### src/rtl/fht_io_pkg.sv
// Shared types and helpers for the FHT RAM load/unload front end.
// The helpers use fixed 32/64-bit containers so that any parameterisation can call them.
package fht_io_pkg;

  typedef enum logic [2:0] {
    StIdle,
    StLoad,
    StRdAddr,
    StRdWait,
    StEmit,
    StDone
  } fht_io_state_t;

  // Reverses the low w bits of x; the bits above w come back as zero.
  function automatic logic [31:0] f_bit_rev(input logic [31:0] x, input int unsigned w);
    logic [31:0] r;
    r = '0;
    for (int unsigned i = 0; i < 32; i++) begin
      if (i < w) r[5'(w - 1 - i)] = x[5'(i)];
    end
    return r;
  endfunction

  // Rounds half toward +inf, drops frac fractional bits, then clamps to a signed adc-bit range.
  function automatic logic signed [31:0] f_round_sat(input logic signed [63:0] d,
                                                     input int unsigned frac,
                                                     input int unsigned adc);
    logic signed [63:0] s;
    logic signed [63:0] q;
    logic signed [63:0] hi;
    logic signed [63:0] lo;
    s  = d + (64'sd1 <<< (frac - 1));
    q  = s >>> frac;
    hi = (64'sd1 <<< (adc - 1)) - 64'sd1;
    lo = -(64'sd1 <<< (adc - 1));
    if (q > hi) begin
      q = hi;
    end else if (q < lo) begin
      q = lo;
    end
    return q[31:0];
  endfunction

endpackage

### src/rtl/fht_io_sat.sv
// Combinational round/saturate of a D_BIT fixed-point word to an ADC_WIDTH integer.
module fht_io_sat
  import fht_io_pkg::*;
#(
  parameter int unsigned ADC_WIDTH = 16,
  parameter int unsigned D_BIT     = 22
) (
  input  logic [D_BIT-1:0]     data_i,
  output logic [ADC_WIDTH-1:0] data_sat_o
);

  logic signed [63:0] data_ext;
  logic signed [31:0] sat_full;
  logic               unused_sat_hi;

  assign data_ext      = {{(64 - D_BIT){data_i[D_BIT-1]}}, data_i};
  assign sat_full      = f_round_sat(data_ext, D_BIT - ADC_WIDTH, ADC_WIDTH);
  assign data_sat_o    = sat_full[ADC_WIDTH-1:0];
  assign unused_sat_hi = ^sat_full[31:ADC_WIDTH];

endmodule

### src/rtl/fht_io_reorder.sv
// Streaming loader/unloader for the banked FHT RAM: serial samples in, row-major bank writes;
// normal or bit-reversed row reads out as a backpressured word stream.
module fht_io_reorder
  import fht_io_pkg::*;
#(
  parameter int unsigned ADC_WIDTH = 16,
  parameter int unsigned D_BIT     = 22,
  parameter int unsigned A_BIT     = 8,
  parameter int unsigned BANKS     = 4,
  parameter int unsigned BW        = $clog2(BANKS)
) (
  input  logic                   iCLK,
  input  logic                   iRESET,
  input  logic                   iLOAD,
  input  logic                   iUNLOAD,
  input  logic                   iREV,
  input  logic                   iVALID,
  input  logic [ADC_WIDTH-1:0]   iDATA,
  output logic                   oREADY,
  output logic [BANKS-1:0]       oWE,
  output logic [A_BIT-1:0]       oADDR_WR,
  output logic [D_BIT-1:0]       oDATA_WR,
  output logic [A_BIT-1:0]       oADDR_RD,
  input  logic [BANKS*D_BIT-1:0] iDATA_RD,
  output logic                   oVALID,
  input  logic                   iREADY,
  output logic [D_BIT-1:0]       oDATA,
  output logic [ADC_WIDTH-1:0]   oDATA_SAT,
  output logic [BW-1:0]          oBANK,
  output logic                   oBUSY,
  output logic                   oDONE
);

  fht_io_state_t                 state_q, state_d;
  logic [A_BIT-1:0]              row_q, row_d;
  logic [BW-1:0]                 bank_q, bank_d;
  logic                          rev_q, rev_d;
  logic [BANKS-1:0]              we_q, we_d;
  logic [A_BIT-1:0]              addr_wr_q, addr_wr_d;
  logic [D_BIT-1:0]              data_wr_q, data_wr_d;
  logic [BANKS-1:0][D_BIT-1:0]   buf_q, buf_d;
  logic                          done_q, done_d;

  logic                          row_last;
  logic                          bank_last;
  logic [31:0]                   row_rev_full;
  logic [A_BIT-1:0]              rd_row;
  logic                          unused_row_rev_hi;

  assign row_last          = (row_q == '1);
  assign bank_last         = (bank_q == '1);
  assign row_rev_full      = f_bit_rev(32'(row_q), A_BIT);
  assign rd_row            = rev_q ? row_rev_full[A_BIT-1:0] : row_q;
  assign unused_row_rev_hi = ^row_rev_full[31:A_BIT];

  always_comb begin
    state_d   = state_q;
    row_d     = row_q;
    bank_d    = bank_q;
    rev_d     = rev_q;
    we_d      = '0;
    addr_wr_d = addr_wr_q;
    data_wr_d = data_wr_q;
    buf_d     = buf_q;
    // DONE is reported the cycle after the DONE state, together with oBUSY falling.
    done_d    = (state_q == StDone);

    unique case (state_q)
      StIdle: begin
        if (iLOAD) begin
          state_d = StLoad;
          row_d   = '0;
          bank_d  = '0;
        end else if (iUNLOAD) begin
          state_d = StRdAddr;
          rev_d   = iREV;
          row_d   = '0;
          bank_d  = '0;
        end
      end
      StLoad: begin
        if (iVALID) begin
          we_d[bank_q] = 1'b1;
          addr_wr_d    = row_q;
          data_wr_d    = {iDATA, {(D_BIT - ADC_WIDTH){1'b0}}};
          bank_d       = bank_q + 1'b1;
          if (bank_last) begin
            row_d = row_q + 1'b1;
            if (row_last) state_d = StDone;
          end
        end
      end
      StRdAddr: state_d = StRdWait;
      StRdWait: begin
        buf_d   = iDATA_RD;
        state_d = StEmit;
      end
      StEmit: begin
        if (iREADY) begin
          bank_d = bank_q + 1'b1;
          if (bank_last) begin
            row_d   = row_q + 1'b1;
            state_d = row_last ? StDone : StRdAddr;
          end
        end
      end
      StDone:  state_d = StIdle;
      default: state_d = StIdle;
    endcase
  end

  always_ff @(posedge iCLK or negedge iRESET) begin
    if (!iRESET) begin
      state_q   <= StIdle;
      row_q     <= '0;
      bank_q    <= '0;
      rev_q     <= 1'b0;
      we_q      <= '0;
      addr_wr_q <= '0;
      data_wr_q <= '0;
      buf_q     <= '0;
      done_q    <= 1'b0;
    end else begin
      state_q   <= state_d;
      row_q     <= row_d;
      bank_q    <= bank_d;
      rev_q     <= rev_d;
      we_q      <= we_d;
      addr_wr_q <= addr_wr_d;
      data_wr_q <= data_wr_d;
      buf_q     <= buf_d;
      done_q    <= done_d;
    end
  end

  always_comb begin
    oREADY   = (state_q == StLoad);
    oVALID   = (state_q == StEmit);
    oDATA    = oVALID ? buf_q[bank_q] : '0;
    oBANK    = oVALID ? bank_q : '0;
    // Address is held through RD_WAIT so a RAM sampling late in the cycle still sees it.
    oADDR_RD = (state_q == StRdAddr || state_q == StRdWait) ? rd_row : '0;
    oBUSY    = (state_q != StIdle);
    oDONE    = done_q;
    oWE      = we_q;
    oADDR_WR = addr_wr_q;
    oDATA_WR = data_wr_q;
  end

  fht_io_sat #(
    .ADC_WIDTH(ADC_WIDTH),
    .D_BIT    (D_BIT)
  ) u_sat (
    .data_i    (oDATA),
    .data_sat_o(oDATA_SAT)
  );

endmodule

### config.mk
export PLATFORM = asap7
export DESIGN_NAME = fht_io_reorder
export DESIGN_NICKNAME = d
export VERILOG_FILES = /design/src/rtl/fht_io_pkg.sv /design/src/rtl/fht_io_sat.sv /design/src/rtl/fht_io_reorder.sv
export SDC_FILE = /design/constraint.sdc
export NUM_CORES = 1
export LEC_CHECK = 0
export CORE_MARGIN = 1
export CORE_UTILIZATION = 40
export CORNER = TC
export CTS_BUF_LIST = BUFx4_ASAP7_75t_R BUFx8_ASAP7_75t_R
export DETAILED_ROUTE_END_ITERATION = 10
export DONT_BUFFER_PORTS = 1
export PLACE_DENSITY = 0.69
export SETUP_SLACK_MARGIN = 5.0
export SLEW_MARGIN = 20
export SYNTH_ARGS = -nofsm -noshare
export SYNTH_HDL_FRONTEND = slang
export SYNTH_SLANG_ARGS = --single-unit
export TNS_END_PERCENT = 5
### constraint.sdc
# times in ps, capacitances in fF
create_clock -name iCLK -period 637 [get_ports iCLK]
set_clock_uncertainty 15 [all_clocks]
set_input_delay 31.85 -clock iCLK [delete_from_list [all_inputs] [get_ports iCLK]]
set_output_delay 31.85 -clock iCLK [all_outputs]
set_load 1 [all_outputs]
==> impl_metrics.yaml, run 1 <==
route:
  drt_iter0_drc: 278
  antenna_left: 0
  wl_per_cell_um: 1.98
  vias: 9293
  wl_um: 2810
  firstDrtPassIters: 4
  drcViolationCount: 0
  via_per_inst: 6.55
placement:
  portBuffers: 0
  gp_congestion: 0.569
  hpwl_um: 1840
  post-place-cells: 988
hold_path:
  hp-class: "in -> reg"
  holdPathStages: 5
synthesis:
  synth_fa_ha_area_share_pct: 0.116
  yosys_warnings: 1
  syn_area_um2: 113
  synth_area_per_cell_um2: 0.143
  syn_inst: 787
  synth_seq_cells: 131
  synth_xor_xnor_area_share_pct: 0.867
  synth_top_area_cell: "DFFASRHQNx1"
  synth_cell_types: 47
  synth_compound_area_share_pct: 24.4
  yosysTopAreaCellShare_pct: 44.1
  ys_top_cells_by_area: "DFFASRHQNx1 (44%), AO21x1 (7.0%), NAND2x1 (6.1%)"
  ys_seq_area_share_pct: 44.1
  synth_flop_cell: "DFFASRHQNx1"
  synth_comb_area_leader: "compound AO/OA/AOI/OAI gates"
  synthArstFlopShare_pct: 100
  synth_simple_gate_area_share_pct: 22.0
layout:
  instances_no_fill: 1418
  fillCellCount: 1312
  nets: 1395
  multi_input_comb_area_um2: 53.5
  fin_util_pct: 55.2
  antenna-diode-count: 0
  final_layout_size_suffix_gt1_share_pct: 49.8
  seqCellArea_um2: 49.7
  area_growth_pct: 35.0
global_route:
  grt_pass1_wl_um: 3980
  grt_overflow_total: 0
  globalRouteTotalUtil_pct: 8.96
  grt_max_degree: 132
  grt_use_m3_pct: 17.6
  first_global_vias: 7678
  m2_usage_pct: 20.1
  gr-usage-m4_pct: 3.34
  grt-busiest-layer: "M2"
power_and_ir_drop:
  combPwrFrac_pct: 53.6
  total_power_mw: 1.46
  p_leak_nw: 115
  powerDensity_nw_per_um2: 9620
  peakVddDrop_v: 0.00330
  seqPwrFrac_pct: 32.2
  p_int_mw: 0.908
  swShare_pct: 37.9
  switchingPower_mw: 0.555
  clkPwrFrac_pct: 14.2
timing:
  setup_violations: 0
  fmax_mhz: 1800
  period_minus_slack_ps: 554
  slew-limit-headroom_pct: 33.3
  hold_viol: 0
  timing.final.crit_share_pct: 87.0
  tightestPinTransition_ps: 213
  setup_tns_ps: 0
  rsz0062_at_grt: "no"
  slew_violations: 0
floorplan:
  std_cell_rows: 61
  initial_utilization_pct: 40.9
  die_area_um2: 353
  die_h_um: 18.8
  die_w_um: 18.8
  core_um2: 276
  io_pins: 197
setup_path:
  path_class: "reg -> out"
  path_depth: 7
  cpLargestDelayFamily: "simple AND/OR/NAND/NOR gates"
  crit_path_max_incr_delay_ps: 72
  end_kind: "primary output"
  startpoint_type: "flop"
  r2r.worst_path.cells: 9
  cp_cell_sequence: "BUFx6f, INVx4, AOI211x1, OA222x2, AND4x1, AND5x2, AO21x2"
  cp.buffers_inverters: 2
  crit_fanout: 70
  worstPathRequired_ps: 590
  arrival_ps: 507
  critPathSlowestCell: "AND5x2"
clock_network:
  clock_sink_count: 131
  path_clk_slew_ps: 17
  cts_tree: "done"
  cts_max_level: 4
  clk_latency_ps: 80
  cts_buffer_depth: 2
  clock-root-buffer: "BUFx4"
  cts-buffers-inserted: 17
job:
  cap_violations: 0
status:
  status: "completed"
-- timing repair --
action	4_1_cts	5_1_grt
endpoints found under the setup margin	0	0
hold buffers	206	189
hold endpoints to repair	239	97
setup buffers	0	0
-- worst min-delay path, delay by kind of cell --
kind	cells	cell delay (ps)
buffers and inverters	1	4
AND/OR/NAND/NOR	4	79
-- metrics by stage --
step	hold WS (ps)	setup slack [ps]	instance area, um2
3_3_place_gp	0.184	171	117
6_report	5.54	82.9	152
3_5_place_dp	-0.493	160	117
4_1_cts	-44.2	75.1	137
5_1_grt	2.97	59.6	152
2_1_floorplan	-4.31	262	119
-- logic make-up (layout without fill, tap and decap cells) --
logic type | after synthesis | count (layout)
adders and majority gates | 1 | 1
other | 2 | 137
DFF | 131 | 131
AOI/OAI and AO/OA | 234 | 234
buffers and inverters | 143 | 517
xor gates and xnor gates | 6 | 6
and+or+nand+nor | 270 | 270
-- final cells by class --
| type | instances | area share [%] |
|---|---|---|
| Sequential cell | 131 | 32.6 |
| Tie cell | 137 | 3.94 |
| Clock inverter | 9 | 0.441 |
| Clock buffer | 22 | 2.39 |
| Tap cell | 122 | 2.34 |
| Multi-Input combinational cell | 511 | 35.1 |
| Inverter | 81 | 2.51 |
| Timing Repair Buffer | 405 | 20.6 |
-- cells in the mapped netlist (all sizes together), types with 8 or more instances --
cell type / number
AND2: 77
INV: 81
AO21: 98
OAI21: 17
NOR2: 49
AND3: 17
OR3: 14
OR2: 8
DFFASRHQN: 131
AND4: 9
NAND2: 79
OA21: 45
OA211: 26
BUF: 62
AO211: 22
-- flip-flops by register name, summed over array words and instances, names as in the netlist --
register,flops
buf_q,88
oDATA_WR,16
oADDR_WR,8
row_q,8
oWE,4
state_q,3
bank_q,2
oDONE,1
rev_q,1
-- per-layer routing --
metal	vias to the layer above	wire, um
M6	0	0
M1	3480	-
M5	0	146
M7	-	0
M2	4938	974
M3	725	1380
M4	150	307
-- cell usage in the layout, fill, tap and decap left out, types with 22 or more instances in the layout --
cell type / n
AND2x2: 73
OA211x2: 26
BUFx2: 393
TIEHIx1: 131
INVx1: 74
NAND2x1: 79
AO21x1: 90
NOR2x1: 49
AO211x2: 22
OA21x2: 45
DFFASRHQNx1: 131
-- path summary, 6_finish.rpt --
| kind | startpoint | slack (ps) | to |
|---|---|---|---|
| setup / recovery | bank_q[0] | 83 | oDATA_SAT[2] |
| setup reg to reg | state_q[1] | 200 | buf_q[16] |
| hold / removal | iUNLOAD | 6 | row_q[1] |
| hold reg to reg | buf_q[12] | 59 | buf_q[12] |
| min in group asynchronous | iRESET | 12 | buf_q[49] |
| max in group asynchronous | iRESET | 474 | oDATA_WR[21] |
-- power groups by stage --
stage                     sequential (mW)  combinational, mW  clock [mW]
after floorplan                     0.448              0.607           0
after global placement              0.475              0.617           0
after detailed placement            0.474              0.623           0
after CTS                           0.469              0.731       0.211
after global routing                0.476              0.820       0.218
final                               0.471              0.784       0.208
Power figures use the tool's default switching activity.
==> run 2, diff against run 1 <==
- CORE_UTILIZATION: 40 -> 63
- PLACE_DENSITY: 0.69 -> 0.93
==> run 2 against run 1 <==
Compared with the run above: non-clock buffer count rose by 5; die area fell by 33%; cell area barely moved; wire length rose by 31%; clock-buffer cell count fell by 3; first-iteration DRC count rose by 16%; total power rose by 5.0%; sequential power rose by 3%; cell count fell by 1.3%; core utilization rose by 31 points; critical path type unchanged.
==> impl_metrics.yaml, run 2 (synthesis gave the netlist of run 1 again) <==
power_and_ir_drop:
  p_leak_nw: 116
  switchingPower_mw: 0.632
  swShare_pct: 41.1
  peakVddDrop_v: 0.00323
  seqPwrFrac_pct: 31.6
  powerDensity_nw_per_um2: 10100
  clkPwrFrac_pct: 14.2
  p_int_mw: 0.905
  combPwrFrac_pct: 54.2
clock_network:
  clk_latency_ps: 80
  cts-buffers-inserted: 17
  clock_sink_count: 131
  cts_max_level: 4
  cts_tree: "done"
  path_clk_slew_ps: 18
  clock-root-buffer: "BUFx4"
  cts_buffer_depth: 2
timing:
  slew-limit-headroom_pct: 53.8
  tightestPinTransition_ps: 148
  setup_violations: 0
  timing.final.crit_share_pct: 90.4
  fin_ws_ps: 61.0
  period_minus_slack_ps: 576
  rsz0062_at_grt: "no"
  hold_viol: 0
  setup_tns_ps: 0
  slew_violations: 0
  fmax_mhz: 1740
layout:
  layout_commonest_cell: "BUFx2"
  top_register: "buf_q"
  most-common-layout-cells: "BUFx2 (394), DFFASRHQNx1 (131), TIEHIx1 (131)"
  fin_util_pct: 86.2
  largest_reg_flops: 88
  antenna-diode-count: 0
  fin_area_um2: 152
  area_growth_pct: 35.0
  final_layout_size_suffix_gt1_share_pct: 50.0
  nets: 1400
job:
  cap_violations: 0
status:
  status: "completed"
setup_path:
  arrival_ps: 529
  path_class: "reg -> out"
  end_kind: "primary output"
  crit_fanout: 33
  startpoint_type: "flop"
  worstPathRequired_ps: 590
route:
  firstDrtPassIters: 4
  wl_per_cell_um: 2.63
  vias: 10400
  drcViolationCount: 0
  antenna_left: 0
  routedLengthm2_um: 905
  drt_iter0_drc: 323
  wl_um: 3690
  via_per_inst: 7.42
  wl_m3_um: 1890
  top_layer: "M5"
  wl_m4_um: 614
floorplan:
  io_pins: 197
  die_area_um2: 236
  die_w_um: 15.4
  std_cell_rows: 49
  die_h_um: 15.4
  core_um2: 176
  initial_utilization_pct: 63.9
placement:
  place_worst_setup_slack_ps: 168
  portBuffers: 0
  hpwl_um: 1730
  placed_cell_area_um2: 117
  gp_congestion: 0.641
hold_path:
  hp-class: "in -> reg"
global_route:
  grt_max_degree: 132
  grt_overflow_total: 0
  first_global_vias: 7921
  globalRouteTotalUtil_pct: 13.7
  grt_pass1_wl_um: 4020
## run 2: cell types whose count changed in the layout (fill, tap and decap cells not counted), sizes merged
cell	change
BUF	+2
INV	+3
CKINVDC	+1
## run 2: worst max-delay path, cell delays in order, from the launching register on
cell and delay [ps]:
DFFASRHQNx1 109, BUFx6f 48, INVx4 45, AOI211x1 39
OA222x2 49, AND4x1 45, AND5x2 61, OR3x2 44
## run 2: per-layer routing
layer / vias to the layer above / track usage [%]
M1: 3492 / -
M2: 5299 / 28.8
M3: 1350 / 28.2
M4: 251 / 4.92
M5: 0 / 5.70
M6: 0 / 0
M7: - / 0
## run 2: repair_timing
item,4_1_cts,5_1_grt
setup buffers,0,0
hold buffers,200,196
hold endpoints to repair,238,123
## run 2: final timing paths
path,cells past startpoint,slack (ps),from,endpoint
setup / recovery,7,61,bank_q[0],oDATA_SAT[13]
hold / removal,5,6,iUNLOAD,row_q[2]
setup reg to reg,8,216,state_q[1],state_q[2]
hold reg to reg,2,60,row_q[6],oADDR_WR[6]
max in group asynchronous,6,455,iRESET,buf_q[6]
min in group asynchronous,5,14,iRESET,buf_q[13]
## run 2: per-stage QoR
step	power [mW]	hold slack (ps)	std cells
global route	1.56	1.86	1400
finish	1.54	6.13	1400
floorplan	1.06	-4.31	922
detailed placement	1.10	-1.01	965
global placement	1.09	-1.67	965
CTS	1.41	-44.0	1197
## run 2: layout make-up
class,instances,area (um2)
Clock buffer,19,3.18
Clock inverter,13,1.47
Fill cell,522,24.3
Inverter,81,3.82
Multi-Input combinational cell,511,53.5
Sequential cell,131,49.7
Tap cell,98,2.86
Tie cell,137,5.99
Timing Repair Buffer,410,31.8
## run 2: power groups by stage
stage | Combinational [mW] | Clock, mW | Sequential [mW]
after floorplan | 0.607 | 0 | 0.448
after global placement | 0.608 | 0 | 0.477
after detailed placement | 0.619 | 0 | 0.478
after CTS | 0.724 | 0.214 | 0.474
after global routing | 0.852 | 0.225 | 0.487
final | 0.833 | 0.219 | 0.485
==> run 3, diff against run 2 <==
- REMOVE_ABC_BUFFERS: default -> 1
==> run 3 against run 2 <==
Compared with the run above: fmax increased by 0.90%; flip-flop and latch count unchanged; non-clock buffer count decreased by 7; hold slack got worse by 3.0 ps; core utilization decreased by 0.62 points; first-iteration DRC count increased by 74%; worst setup slack improved by 5.1 ps; combinational power increased by 0.5%; largest power group unchanged.
==> impl_metrics.yaml, run 3 (synthesis gave the netlist of run 1 again) <==
timing:
  slew_violations: 0
  slew-limit-headroom_pct: 44.8
  timing.final.crit_share_pct: 89.6
  hold-worst-slack_ps: 3.11
  period_minus_slack_ps: 571
  rsz0062_at_grt: "no"
  setup_violations: 0
  hold_viol: 0
  tightestPinTransition_ps: 177
  fmax_mhz: 1750
route:
  wl_um: 3790
  antenna_left: 0
  vias: 10700
  wl_per_cell_um: 2.72
  drt_iter0_drc: 562
  drcViolationCount: 0
  via_per_inst: 7.70
  firstDrtPassIters: 4
hold_path:
  hp-class: "in -> reg"
setup_path:
  worstPathRequired_ps: 590
  path_class: "reg -> out"
  critPathSlowestCell: "DFFASRHQNx1"
  cp_cell_sequence: "BUFx3, AND4x2, AOI22x1, INVx2, AND4x1, AND5x2, OR3x1"
  arrival_ps: 524
  startpoint_type: "flop"
  crit_fanout: 26
  crit_path_max_incr_delay_ps: 83
  end_kind: "primary output"
floorplan:
  core_um2: 176
  die_h_um: 15.4
  std_cell_rows: 49
  die_area_um2: 236
  initial_utilization_pct: 63.9
  die_w_um: 15.4
  io_pins: 197
layout:
  top_register: "buf_q"
  layout_commonest_cell: "BUFx2"
  final_layout_size_suffix_gt1_share_pct: 49.7
  antenna-diode-count: 0
  largest_reg_flops: 88
  fillCellCount: 486
  most-common-layout-cells: "BUFx2 (392), DFFASRHQNx1 (131), TIEHIx1 (131)"
  nets: 1393
  area_growth_pct: 34.1
global_route:
  grt_max_degree: 132
  globalRouteTotalUtil_pct: 14.3
  grt_overflow_total: 0
  first_global_vias: 8100
  grt_pass1_wl_um: 4200
clock_network:
  clock-root-buffer: "BUFx4"
  clk_latency_ps: 80
  cts_buffer_depth: 2
  cts-buffers-inserted: 17
  path_clk_slew_ps: 22
  cts_tree: "done"
  cts_max_level: 4
  clock_sink_count: 131
status:
  status: "completed"
power_and_ir_drop:
  total_power_mw: 1.53
  p_leak_nw: 114
  peakVddDrop_v: 0.00363
  powerDensity_nw_per_um2: 10100
placement:
  portBuffers: 0
  hpwl_um: 1670
  gp_congestion: 0.599
job:
  cap_violations: 0
## run 3: path summary, 6_finish.rpt
path                         startpoint  slack (ps)  depth (start not counted)       endpoint
max                           bank_q[1]          66                          7  oDATA_SAT[14]
min                        iDATA_RD[57]           3                          5      buf_q[57]
max reg2reg                  state_q[1]         202                          9      buf_q[61]
min reg2reg                    row_q[6]          58                          2    oADDR_WR[6]
max in group asynchronous        iRESET         475                          6      buf_q[51]
min in group asynchronous        iRESET           6                          5    oADDR_WR[1]
## run 3: per-stage QoR
stage | cell area, um2 | setup WS, ps | utilization, % | instances | TNS (ps)
after floorplan | 113 | -56.4 | - | 860 | -2997
after global placement | 116 | 182 | 66.0 | 964 | 0
after detailed placement | 116 | 177 | 66.0 | 964 | 0
after CTS | 136 | 89.0 | 76.9 | 1196 | 0
after global routing | 151 | 57.8 | 85.6 | 1393 | 0
final | 151 | 66.2 | 85.6 | 1393 | 0
## run 3: critical path: cells and delay by family, from the launching register on
kind | cells | cell delay [ps]
simple gates | 4 | 244
buf+inv | 2 | 89
flops | 1 | 83
compound gates | 1 | 21
## run 3: timing repair
item                                   CTS  global route
setup buffers                            0             0
endpoints found under the hold margin  238           111
hold buffers                           200           194
## run 3: final cells by class
class	instances	area [um2]	area share, %
inverters	81	3.82	2.53
well taps	98	2.86	1.89
multi-input cells	511	53.5	35.4
clock inverters	15	1.53	1.01
repair buffers	403	30.9	20.4
flip-flops and latches	131	49.7	32.9
tie cells	137	5.99	3.97
clock buffers	17	2.90	1.92
## run 3: routing by layer
metal | global-route usage (%) | up-vias | routed length (um)
M7 | 0 | - | 0
M4 | 6.58 | 313 | 736
M5 | 4.62 | 14 | 280
M6 | 0 | 0 | 4
M3 | 29.3 | 1567 | 1860
M1 | - | 3477 | -
M2 | 29.5 | 5358 | 907
## run 3: where the power goes
| group | switching, mW | total [mW] | internal (mW) |
|---|---|---|---|
| Clock | 0.112 | 0.211 | 0.0989 |
| Sequential | 0.0965 | 0.479 | 0.382 |
| Combinational | 0.426 | 0.837 | 0.411 |
| Total | 0.635 | 1.53 | 0.892 |
